==> config.mk <==
export PLATFORM = ihp-sg13g2
export DESIGN_NAME = dm_arbiter
export DESIGN_NICKNAME = d
export VERILOG_FILES = /design/src/rtl/dm_arbiter.sv
export SDC_FILE = /design/constraint.sdc
export NUM_CORES = 1
export LEC_CHECK = 0
export BUFFER_PORTS_ARGS = -buffer_cell sg13g2_buf_4
export CAP_MARGIN = 10
export CORE_MARGIN = 20
export CORE_UTILIZATION = 50
export CTS_CLUSTER_DIAMETER = 50
export DETAILED_ROUTE_END_ITERATION = 12
export PLACE_DENSITY = 0.84
export REMOVE_ABC_BUFFERS = 1
export SYNTH_ARGS = -nofsm -noshare
export SYNTH_HDL_FRONTEND = slang
export SYNTH_SLANG_ARGS = --single-unit
==> constraint.sdc <==
create_clock -name clk -period 2 [get_ports clk]
set_input_delay 0.2 -clock clk [delete_from_list [all_inputs] [get_ports clk]]
set_output_delay 0.2 -clock clk [all_outputs]
set_load 0.02 [all_outputs]
==> src/rtl/dm_arbiter.sv <==
// Two-master arbiter sharing one single-cycle data-memory port.
// Each access is latched, issued to the memory for exactly one cycle
// (ISSUE), and read data is returned registered one cycle later with
// a one-cycle rvalid pulse to the master that issued it.
module dm_arbiter #(
   parameter int ADDR_W    = 10,
   parameter int DATA_W    = 32,
   parameter int PRIO_MODE = 0
) (
   input  logic              clk,
   input  logic              rst,

   input  logic              m0_req,
   input  logic              m0_we,
   input  logic              m0_sel,
   input  logic [ADDR_W-1:0] m0_addr,
   input  logic [DATA_W-1:0] m0_wdata,
   output logic              m0_gnt,
   output logic              m0_rvalid,
   output logic [DATA_W-1:0] m0_rdata,

   input  logic              m1_req,
   input  logic              m1_we,
   input  logic              m1_sel,
   input  logic [ADDR_W-1:0] m1_addr,
   input  logic [DATA_W-1:0] m1_wdata,
   output logic              m1_gnt,
   output logic              m1_rvalid,
   output logic [DATA_W-1:0] m1_rdata,

   output logic [ADDR_W-1:0] dm_addr,
   output logic [DATA_W-1:0] dm_wdata,
   output logic              dm_we,
   output logic              dm_sel,
   input  logic [DATA_W-1:0] dm_rdata,

   output logic              busy
);

   typedef enum logic {
      IDLE  = 1'b0,
      ISSUE = 1'b1
   } state_t;

   state_t              r_state;
   state_t              w_state_nxt;

   // Latched command and owner id (0 = m0, 1 = m1).
   logic                r_gid;
   logic                r_last;
   logic                r_we;
   logic                r_sel;
   logic [ADDR_W-1:0]   r_addr;
   logic [DATA_W-1:0]   r_wdata;

   // Read return registers.
   logic                r_rv0;
   logic                r_rv1;
   logic [DATA_W-1:0]   r_rd0;
   logic [DATA_W-1:0]   r_rd1;

   logic                w_issue;
   logic                w_elig0;
   logic                w_elig1;
   logic                w_any;
   logic                w_win;
   logic                w_cmd_we;
   logic                w_cmd_sel;
   logic [ADDR_W-1:0]   w_cmd_addr;
   logic [DATA_W-1:0]   w_cmd_wdata;

   // Eligibility masks the master being issued this cycle, then pick a winner.
   always_comb begin
      w_issue = (r_state == ISSUE);
      w_elig0 = m0_req & ~(w_issue & ~r_gid);
      w_elig1 = m1_req & ~(w_issue &  r_gid);
      w_any   = w_elig0 | w_elig1;
      w_win   = 1'b0;
      if (w_elig0 && w_elig1) begin
         if (PRIO_MODE == 1) begin
            w_win = 1'b0;
         end else begin
            w_win = ~r_last;
         end
      end else if (w_elig1) begin
         w_win = 1'b1;
      end
   end

   // Command mux for the selected winner.
   always_comb begin
      w_cmd_we    = m0_we;
      w_cmd_sel   = m0_sel;
      w_cmd_addr  = m0_addr;
      w_cmd_wdata = m0_wdata;
      if (w_win) begin
         w_cmd_we    = m1_we;
         w_cmd_sel   = m1_sel;
         w_cmd_addr  = m1_addr;
         w_cmd_wdata = m1_wdata;
      end
   end

   // Next-state: IDLE and ISSUE share the same rule, any eligible master issues.
   always_comb begin
      w_state_nxt = IDLE;
      if (w_any) begin
         w_state_nxt = ISSUE;
      end
   end

   // State register.
   always_ff @(posedge clk or negedge rst) begin
      if (!rst) begin
         r_state <= IDLE;
      end else begin
         r_state <= w_state_nxt;
      end
   end

   // Latch the winning command; last_grant starts at m1 so m0 wins the first tie.
   always_ff @(posedge clk or negedge rst) begin
      if (!rst) begin
         r_gid   <= 1'b0;
         r_last  <= 1'b1;
         r_we    <= 1'b0;
         r_sel   <= 1'b0;
         r_addr  <= '0;
         r_wdata <= '0;
      end else if (w_any) begin
         r_gid   <= w_win;
         r_last  <= w_win;
         r_we    <= w_cmd_we;
         r_sel   <= w_cmd_sel;
         r_addr  <= w_cmd_addr;
         r_wdata <= w_cmd_wdata;
      end
   end

   // Capture read data at the closing edge of a read ISSUE.
   always_ff @(posedge clk or negedge rst) begin
      if (!rst) begin
         r_rv0 <= 1'b0;
         r_rv1 <= 1'b0;
         r_rd0 <= '0;
         r_rd1 <= '0;
      end else begin
         r_rv0 <= 1'b0;
         r_rv1 <= 1'b0;
         if (w_issue && !r_we) begin
            if (r_gid) begin
               r_rv1 <= 1'b1;
               r_rd1 <= dm_rdata;
            end else begin
               r_rv0 <= 1'b1;
               r_rd0 <= dm_rdata;
            end
         end
      end
   end

   // dm_we is gated by the state so an asynchronous reset kills a pending write at once.
   assign dm_we     = w_issue & r_we;
   assign dm_addr   = r_addr;
   assign dm_wdata  = r_wdata;
   assign dm_sel    = r_sel;
   assign busy      = w_issue;

   assign m0_gnt    = w_issue & ~r_gid;
   assign m1_gnt    = w_issue &  r_gid;
   assign m0_rvalid = r_rv0;
   assign m1_rvalid = r_rv1;
   assign m0_rdata  = r_rd0;
   assign m1_rdata  = r_rd1;

endmodule
==> summary.md, run 1 <==
| Metric | Value |
|---|---|
| Endpoint type of the worst setup path | flip-flop |
| Metal3 wire length | 13900 um |
| P&R area growth vs syn | 66.6% |
| Well Taps | 0 |
| Clk sinks | 113 |
| Final Wtd Congestion | 0.658 |
| Wire length on Metal4 | 1810 um |
| Top FF cell, synth | dfrbpq_1 |
| Share of layout cells above drive strength 1 | 38.4% |
| CTS buffer count | 49 |
| Slew margin rel. | 83.7% |
| CTS Root Cell | buf_4 |
| Synth Area per Inst | 23.8 um2 |
| CTS tree | built |
| Commonest cells in the netlist | dfrbpq_1, mux2_1, inv_1, o21ai_1, a22oi_1 |
| Combinational share of power | 30.9% |
| Global route hottest layer | Metal2 |
| Die area | 28800 um2 |
| P_sw | 2630 uW |
| Fillers | 405 |
| Number of nets in the layout | 869 |
| Routed via count | 4656 |
| Fin Hold WS | 7.47 ps |
| Critical Path AT | 2180 ps |
| Power share of the sequential group | 48.4% |
| Kind of critical path | flip-flop to flip-flop |
| Clock latency on the worst-skew pair | 430 ps |
| Violations in the final reports | max-fanout violations |
| CP Launch Type | flip-flop |
| Fin util | 87.0% |
| Synth top area cells | dfrbpq_1, mux2_1, a22oi_1, o21ai_1, inv_1 |
| Design Area, Final | 14000 um2 |
| WL per Instance | 38.8 um |
| Area of the mapped netlist | 8410 um2 |
| DR vias/cell | 6.14 |
| Reg clk slew, reported paths | 40 ps |
| Port Buffer Count | 236 |
| Pins Over Slew Limit | 0 |
| Power density over the cells | 690 nW/um2 |
| RSZ-0062 raised after global routing | false |
| Setup-failing EPs final | 0 |
| First-pass GRT wire length | 41000 um |
| Die height | 170 um |
| H-tree levels | 5 |
| Yosys top cell area share | 65.8% |
| Final ANT Viol Nets | 0 |
| Tightest Hold Check Type | input port to flip-flop |
| Initial antenna violation count | 0 |
| Worst Path Required | 2290 ps |
| Core area | 16100 um2 |
| Ant diodes | 0 |
| CP Max Fanout | 8 |
| Number of top-level pins | 237 |
| Overflow after GRT | 0 |
| Clock group share of total power | 20.7% |
| Final Hold Viols | 0 |
| Flops & latches, synth | 113 |
| Initial Utilization | 52.2% |
| Actual slew at the worst max-slew pin | 408 ps |
| Sequential-to-total area share from yosys stat | 65.8% |
| Largest net degree at the start of global routing | 17 |
| DRT Metal2 WL | 13800 um |
| Routed Wire Length | 29400 um |
| Cell Int Power | 7040 uW |
| 1st-iter DRT viols | 346 |
| GR Util Metal3 | 21.7% |
| Max-fanout violation count | 1 |
| Highest clock rate | 0.531 GHz |
| Vias in the first global route | 4788 |
| Max_cap viols | 0 |
| Cell row count | 33 |
| Yosys cell types | 20 |
| Post-synth top area cell | dfrbpq_1 |
| Final min period | 1880 ps |
| DRC viols | 0 |
| Clk buf depth | 3 |
| Yosys warns | 1 |
| Routing usage on Metal2 | 32.1% |
| Post-DP HPWL | 18200 um |
| Setup Buffers After CTS | 0 |
| Routing usage on Metal4 | 0.448% |
| Switching Share | 27.2% |
| Post-Syn Instances | 353 |
| DRT Pass-1 Iters | 4 |
| Outcome | finished, violations left |
| Tot GR Track Use | 13.3% |
| Most common cell in the netlist | dfrbpq_1 |
| Max VDD drop | 6.87 mV |
| Leak | 0.314 uW |
| Max Clock Skew | 10.7 ps |
| Placed Instance Area | 11800 um2 |
| Period utilization | 94.1% |
| Die Wd | 170 um |
## placed cells by master, fill, tap and decap left out, drive strengths merged
cell	Yosys	routed
nand3	2	2
and3	1	1
dfrbpq	113	113
o21ai	46	46
or2	3	3
inv	47	62
buf	21	335
and2	2	2
nand2	3	3
nand3b	1	1
nor2	2	2
nor2b	2	2
mux2	65	65
dlygate4sd3	0	76
a221oi	1	1
a22oi	43	43
nand2b	1	1
## through the flow
step | setup slack [ps] | power (uW) | cells | setup TNS (ps)
floorplan | -218 | 5760 | 332 | -5980
global placement | 713 | 7290 | 618 | 0
detailed placement | 660 | 7370 | 618 | 0
CTS | 301 | 9430 | 751 | 0
global route | 20.2 | 9970 | 758 | 0
finish | 118 | 9660 | 758 | 0
## per-layer routing
| layer | up-vias | share of wire [%] |
|---|---|---|
| Metal1 | 2125 | - |
| Metal2 | 2262 | 47 |
| Metal3 | 269 | 47 |
| Metal4 | 0 | 6.1 |
| Metal5 | - | 0 |
## power groups by stage
| stage | clock network, uW | registers, uW | logic [uW] |
|---|---|---|---|
| 2_1_floorplan | 0 | 5040 | 718 |
| 3_3_place_gp | 0 | 4620 | 2670 |
| 3_5_place_dp | 0 | 4640 | 2730 |
| 4_1_cts | 1930 | 4630 | 2860 |
| 5_1_grt | 2110 | 4740 | 3120 |
| 6_report | 2000 | 4670 | 2990 |
## sequential cells by signal, summed over array words and instances, names as in the netlist
name       count
dm_wdata      32
m0_rdata      32
m1_rdata      32
dm_addr       10
busy           1
dm_sel         1
m0_rvalid      1
m1_rvalid      1
r_gid          1
r_last         1
r_we           1
## cell families after synthesis
kind of cell,after synthesis,synth area share [%]
buffers and inverters,68,7.55
and+or+nand+nor,17,1.92
AOI/OAI and AO/OA,90,10.7
DFF,113,65.8
muxes,65,14.0
## worst max-delay path, stage by stage (launching register included)
cell and delay [ps]:
dfrbpq_1 260, nor2_1 60, a221oi_1 270, buf_1 200
buf_2 170, buf_1 200, a22oi_1 120, dlygate4sd3_1 430
o21ai_1 40
## path summary, 6_finish.rpt
check,from,endpoint,slack (ps),cells past startpoint
max in group asynchronous,rst,dm_wdata[22],1030,4
min reg2reg,dm_addr[3],dm_addr[3],300,2
max reg2reg,busy,dm_addr[0],120,8
max,busy,dm_addr[0],120,8
min,m1_wdata[20],dm_wdata[20],7,3
min in group asynchronous,rst,dm_wdata[0],410,2
## cell type report
cell class | count | area, um2 | share of cell area [%]
clock buffer | 49 | 856 | 6.11
clock inverter | 15 | 81.6 | 0.583
inverter | 47 | 261 | 1.86
multi-input combinational | 172 | 2240 | 16.0
sequential | 113 | 5540 | 39.5
timing repair buffer | 362 | 5030 | 35.9
## repair_timing
item | in CTS | in global routing
hold buffers | 69 | 7
hold endpoints to repair | 91 | 5
resized for setup | 0 | 0
Note: power is estimated with default switching activity, not from simulation.
==> inputs of run 2 (changes only) <==
Settings changed: CORE_UTILIZATION 50 to 40, CTS_CLUSTER_SIZE set to 8, GPL_TIMING_DRIVEN set to 0, PLACE_DENSITY 0.84 to 0.69.
==> run 2 against run 1 <==
Compared with the run above: highest routed layer unchanged; total power up 10%; global-route usage shrank 4.2 points; core utilization shrank 21 points; register-to-register slack better by 420 ps; critical path type unchanged; die area increased by 19%; clock skew fell by 5.8 ps; largest power group unchanged; the run still ends with max-fanout violations unresolved.
==> summary.md, run 2 (synthesis results as in run 1) <==
| Metric | Value |
|---|---|
| Setup-failing EPs final | 0 (unchanged) |
| Crit-path cells | nor2_1 > a221oi_1 > buf_1 > buf_1 > buf_1 > buf_1 > a22oi_1 > o21ai_1 |
| Well Taps | 0 (unchanged) |
| Pins Over Slew Limit | 0 (unchanged) |
| Actual slew at the worst max-slew pin | 273 ps (-135 ps) |
| Final ANT Viol Nets | 0 (unchanged) |
| Design Area, Final | 13400 um2 (-4.1%) |
| Sequential cell area | 5540 um2 (unchanged) |
| Area of the multi-input gates | 2240 um2 (unchanged) |
| First-pass GRT wire length | 33600 um (-18%) |
| Setup WS pre-CTS | 522 ps (-138 ps) |
| Cell Int Power | 8110 uW (+15%) |
| Final WS setup | 534 ps (+416 ps) |
| Ant diodes | 0 (unchanged) |
| R2R setup slack | 530 ps (+420 ps) |
| Commonest non-fill, non-tap cells in the layout | buf_4, dfrbpq_1, mux2_1, inv_1, buf_1 |
| Reg2reg start | busy |
| Reg clk slew, reported paths | 20 ps (-20 ps) |
| CTS Root Cell | buf_8 |
| Metal3 wire length | 12800 um (-7.9%) |
| Final non-filler cell total | 685 (-9.6%) |
| Last element of the critical path | dm_addr[9] |
| Clock latency on the worst-skew pair | 360 ps (-70 ps) |
| P&R area growth vs syn | 59.7% |
| Cell row count | 37 (+12%) |
| Commonest non-fill, non-tap cell in the layout | buf_4 |
| Max VDD drop | 9.67 mV (+41%) |
| Routed Wire Length | 23100 um (-22%) |
| Overflow after GRT | 0 (unchanged) |
| Final Hold Viols | 0 (unchanged) |
| Top cell by count, worst path | buf_1 |
| Tot GR Track Use | 9.08% (-4.2 points) |
| CP bufs+invs | 4 (unchanged) |
| Switching Share | 23.8% (-3.4 points) |
| Wire length on Metal4 | 123 um (-93%) |
| Leak | 0.570 uW (+82%) |
| Tightest Hold Check Type | input port to flip-flop |
| DRT Pass-1 Iters | 4 (unchanged) |
| Post-CTS Resized | 0 (unchanged) |
| CTS tree | built |
| Endpoint type of the worst setup path | flip-flop |
| Inst Count DP | 621 (+0.49%) |
| Clk buf depth | 3 (unchanged) |
| Path depth of the worst reg2reg path | 8 (unchanged) |
| Setup Buffers After CTS | 0 (unchanged) |
| Crit path from | busy |
| Number of nets in the layout | 796 (-8.4%) |
| Fillers | 897 (+120%) |
| Worst Path Required | 2220 ps (-70 ps) |
| DRT Metal2 WL | 10200 um (-26%) |
| CP Launch Type | flip-flop |
| CP top delay family | buffers and inverters |
| Number of top-level pins | 237 (unchanged) |
| Kind of critical path | flip-flop to flip-flop |
| Outcome | finished, violations left |
| Highest clock rate | 0.682 GHz (+28%) |
| Power density over the cells | 792 nW/um2 (+15%) |
| Fin Hold WS | 37.0 ps (+29.6 ps) |
| Placed Instance Area | 11800 um2 (+0.14%) |
| Max Clock Skew | 4.91 ps (-5.78 ps) |
| Hold_buf cts | 0 (-100%) |
| Post-DP HPWL | 18600 um (+2.1%) |
| Die height | 185 um (+9.0%) |
| WL per Instance | 33.7 um (-13%) |
| Period utilization | 73.3% (-21 points) |
| Max_cap viols | 0 (unchanged) |
| Reg-to-reg endpoint | dm_addr[9] |
| Die area | 34200 um2 (+19%) |
| Max-fanout violation count | 1 (unchanged) |
| Core area | 20200 um2 (+25%) |
| Power share of the sequential group | 43.4% (-5.0 points) |
| Clk sinks | 113 (unchanged) |
| Clock group share of total power | 31.0% (+10 points) |
| CP Max Fanout | 8 (unchanged) |
| Final min period | 1470 ps (-416 ps) |
| Final Wtd Congestion | 0.650 (-1.3%) |
| DRC viols | 0 (unchanged) |
| Slew margin rel. | 89.1% (+5.4 points) |
| CP max stage cell | dfrbpq_1 |
| Critical Path AT | 1690 ps (-490 ps) |
| Die Wd | 185 um (+9.0%) |
| Port Buffer Count | 236 (unchanged) |
| Share of layout cells above drive strength 1 | 42.0% (+3.7 points) |
| Largest net degree at the start of global routing | 17 (unchanged) |
| CTS buffer count | 49 (unchanged) |
| Max stage delay on crit path | 260 ps (-170 ps) |
| Routed via count | 3786 (-19%) |
| Vias in the first global route | 4375 (-8.6%) |
| Violations in the final reports | max-fanout violations |
| RSZ-0062 raised after global routing | false |
| DR vias/cell | 5.53 (-10%) |
| Combinational share of power | 25.6% (-5.3 points) |
| H-tree levels | 5 (unchanged) |
| CP Depth | 8 (unchanged) |
| Initial Utilization | 41.6% (-11 points) |
| Initial antenna violation count | 0 (unchanged) |
| 1st-iter DRT viols | 188 (-46%) |
| P_sw | 2530 uW (-3.8%) |
==> run 2: layout make-up <==
type	count	share of cell area (%)
multi-input combinational	172	16.7
clock buffer	49	11.2
timing repair buffer	289	28.4
clock inverter	15	0.608
inverter	47	1.94
sequential	113	41.2
==> run 2: worst min path at each step <==
stage                             from           end  slack (ps)  cells after the start
after global placement      dm_addr[1]    dm_addr[1]         290                      2
final                      dm_rdata[7]   m0_rdata[7]          40                      2
after floorplan                 r_last        r_last         280                      1
after CTS                 dm_rdata[19]  m0_rdata[19]          20                      2
after detailed placement   dm_wdata[0]   dm_wdata[0]         290                      2
after global routing       dm_rdata[7]   m0_rdata[7]           8                      2
==> run 2: power by group through the flow <==
| stage | Clock [uW] | Combinational [uW] | Sequential, uW |
|---|---|---|---|
| 2_1_floorplan | 0 | 718 | 5040 |
| 3_3_place_gp | 0 | 2730 | 4600 |
| 3_5_place_dp | 0 | 2740 | 4630 |
| 4_1_cts | 3340 | 2750 | 4630 |
| 5_1_grt | 3470 | 2890 | 4690 |
| 6_report | 3300 | 2720 | 4620 |
==> run 2: layer usage <==
layer   part of all wire, %  vias to the layer above  global-route usage, %
Metal5                    0                        -                      0
Metal4                 0.53                        0                      0
Metal3                   55                       31                   17.7
Metal2                   44                     1779                   18.6
Metal1                    -                     1976                      -
==> run 2: through the flow <==
stage                     total power, uW  utilization [%]  setup TNS (ps)
after floorplan                      5760                -           -5980
after global placement               7330             56.7          -53480
final                               10600             66.5               0
after CTS                           10700             66.5               0
after global routing                11000             66.5               0
after detailed placement             7370             58.6               0
==> inputs of run 3 (changes only) <==
Clock period 2 ns to 1.5 ns, I/O delays scaled along.
==> run 3 against run 2 <==
Compared with the run above: the run still ends with max-fanout violations unresolved; clock power increased by 34%; critical path depth decreased by 1; final cell count increased by 10%; clock-buffer cell count unchanged; register-to-register slack got worse by 460 ps.
==> summary.md, run 3 (synthesis results as in run 1) <==
| Metric | Value |
|---|---|
| Number of nets in the layout | 867 (+8.9%) |
| Final Total Pwr | 14400 uW (+35%) |
| Final non-filler cell total | 756 (+10%) |
| Endpoint type of the worst setup path | flip-flop |
| Actual slew at the worst max-slew pin | 277 ps (+3.91 ps) |
| P&R area growth vs syn | 73.6% |
| Cell Int Power | 10900 uW (+35%) |
| RSZ-0062 raised after global routing | false |
| Vias in the first global route | 4749 (+8.5%) |
| Initial Utilization | 41.6% (unchanged) |
| Overflow after GRT | 0 (unchanged) |
| Final min period | 1430 ps (-37.5 ps) |
| Routed via count | 4165 (+10%) |
| Power share of the sequential group | 42.9% (-0.5 points) |
| Max VDD drop | 8.38 mV (-13%) |
| Final ANT Viol Nets | 0 (unchanged) |
| Ant diodes | 0 (unchanged) |
| Clk sinks | 113 (unchanged) |
| Die Wd | 185 um (unchanged) |
| DRC viols | 0 (unchanged) |
| Tightest Hold Check Type | input port to flip-flop |
| DRT Pass-1 Iters | 4 (unchanged) |
| CTS buffer count | 49 (unchanged) |
| Commonest non-fill, non-tap cell in the layout | buf_4 |
| Clock latency on the worst-skew pair | 360 ps (about the same) |
| Cell row count | 37 (unchanged) |
| Highest clock rate | 0.700 GHz (+2.6%) |
| Placed Instance Area | 11800 um2 (unchanged) |
| Routed Wire Length | 25300 um (+9.7%) |
| Switching Share | 24.1% (+0.32 points) |
| Critical Path AT | 1650 ps (-40 ps) |
| Die area | 34200 um2 (unchanged) |
| 1st-iter DRT viols | 242 (+29%) |
| Slew margin rel. | 89.0% (-0.16 points) |
| Power density over the cells | 986 nW/um2 (+25%) |
| Period utilization | 95.3% (+22 points) |
| CP Launch Type | flip-flop |
| Number of top-level pins | 237 (unchanged) |
| First-pass GRT wire length | 36800 um (+9.7%) |
| Final Wtd Congestion | 0.650 (unchanged) |
| Core area | 20200 um2 (unchanged) |
| P_sw | 3470 uW (+37%) |
| Worst Path Required | 1720 ps (-500 ps) |
| CTS tree | built |
| Commonest non-fill, non-tap cells in the layout | buf_4, dfrbpq_1, dlygate4sd3_1, mux2_1, inv_1 |
| Final Hold Viols | 0 (unchanged) |
| WL per Instance | 33.5 um (-0.60%) |
| Max-fanout violation count | 1 (unchanged) |
| Setup-failing EPs final | 0 (unchanged) |
| Max Clock Skew | 6.78 ps (+1.87 ps) |
| Design Area, Final | 14600 um2 (+8.7%) |
| Leak | 0.533 uW (-6.5%) |
| Port Buffer Count | 236 (unchanged) |
| Kind of critical path | flip-flop to flip-flop |
| Well Taps | 0 (unchanged) |
| Outcome | finished, violations left |
| Combinational share of power | 26.5% (+0.9 points) |
| DR vias/cell | 5.51 (-0.32%) |
| Violations in the final reports | max-fanout violations |
| Fin util | 72.3% (+5.8 points) |
| Fillers | 767 (-14%) |
| Initial antenna violation count | 0 (unchanged) |
| CTS Root Cell | buf_8 |
| Pins Over Slew Limit | 0 (unchanged) |
| Inst Count DP | 621 (unchanged) |
| Clock group share of total power | 30.6% (-0.4 points) |
| CP Max Fanout | 5 (-3) |
| Share of layout cells above drive strength 1 | 38.8% (-3.3 points) |
| Max_cap viols | 0 (unchanged) |
| Die height | 185 um (unchanged) |
| Tot GR Track Use | 9.88% (+0.80 points) |
| Post-DP HPWL | 18600 um (unchanged) |
| H-tree levels | 5 (unchanged) |
| Reg clk slew, reported paths | 20 ps (about the same) |
| Clk buf depth | 3 (unchanged) |
| Largest net degree at the start of global routing | 17 (unchanged) |
| Fin Hold WS | 18.4 ps (-18.7 ps) |
-- run 3: cell types whose count changed in the layout (fill, tap and decap cells not counted), sizes merged --
cell | previous run | this run
dlygate4sd3 | 0 | 71
-- run 3: stage by stage --
step           setup TNS [ps]  setup WS (ps)
6_report                    0           71.1
5_1_grt                     0           6.13
4_1_cts                     0           20.7
3_5_place_dp                0           22.0
3_3_place_gp           -96540          -1410
2_1_floorplan          -44320           -718
-- run 3: what timing repair did --
item	in CTS	in global routing
endpoints found under the setup margin	0	21
resized for setup	0	5
hold endpoints to repair	90	1
setup buffers	0	0
hold buffers	70	1
-- run 3: power by group through the flow --
stage | clock network, uW | logic [uW] | registers, uW
finish | 4410 | 3810 | 6170
global route | 4630 | 4030 | 6270
CTS | 4450 | 3810 | 6170
detailed placement | 0 | 3650 | 6180
global placement | 0 | 3640 | 6130
floorplan | 0 | 957 | 6730
-- run 3: worst max-delay path, stage by stage (launching register included) --
cell	delay [ps]
dfrbpq_1	220
nand2b_2	140
and3_1	130
buf_1	150
buf_1	150
a22oi_1	80
dlygate4sd3_1	390
o21ai_1	40
-- run 3: worst paths after layout --
check	end	cells past startpoint	slack, ps	from
worst min-delay path	dm_addr[1]	3	20	m0_addr[1]
worst max-delay path	dm_addr[8]	7	70	r_gid
min in group asynchronous	m1_rdata[20]	3	290	rst
worst min register to register	dm_wdata[0]	2	300	dm_wdata[0]
max in group asynchronous	dm_sel	5	590	rst
worst max register to register	dm_addr[8]	7	70	r_gid
-- run 3: cell type report --
cell class | instances | area (um2) | share of cell area [%]
clock buffer | 49 | 1500 | 10.3
clock inverter | 15 | 81.6 | 0.559
inverter | 47 | 261 | 1.79
multi-input combinational | 172 | 2240 | 15.3
sequential | 113 | 5540 | 37.9
timing repair buffer | 360 | 4980 | 34.1
-- run 3: metal layers --
metal   track usage (%)  wire (um)
Metal2             21.6      11700
Metal3             18.1      13200
Metal4            0.119        338
Metal5                0         76
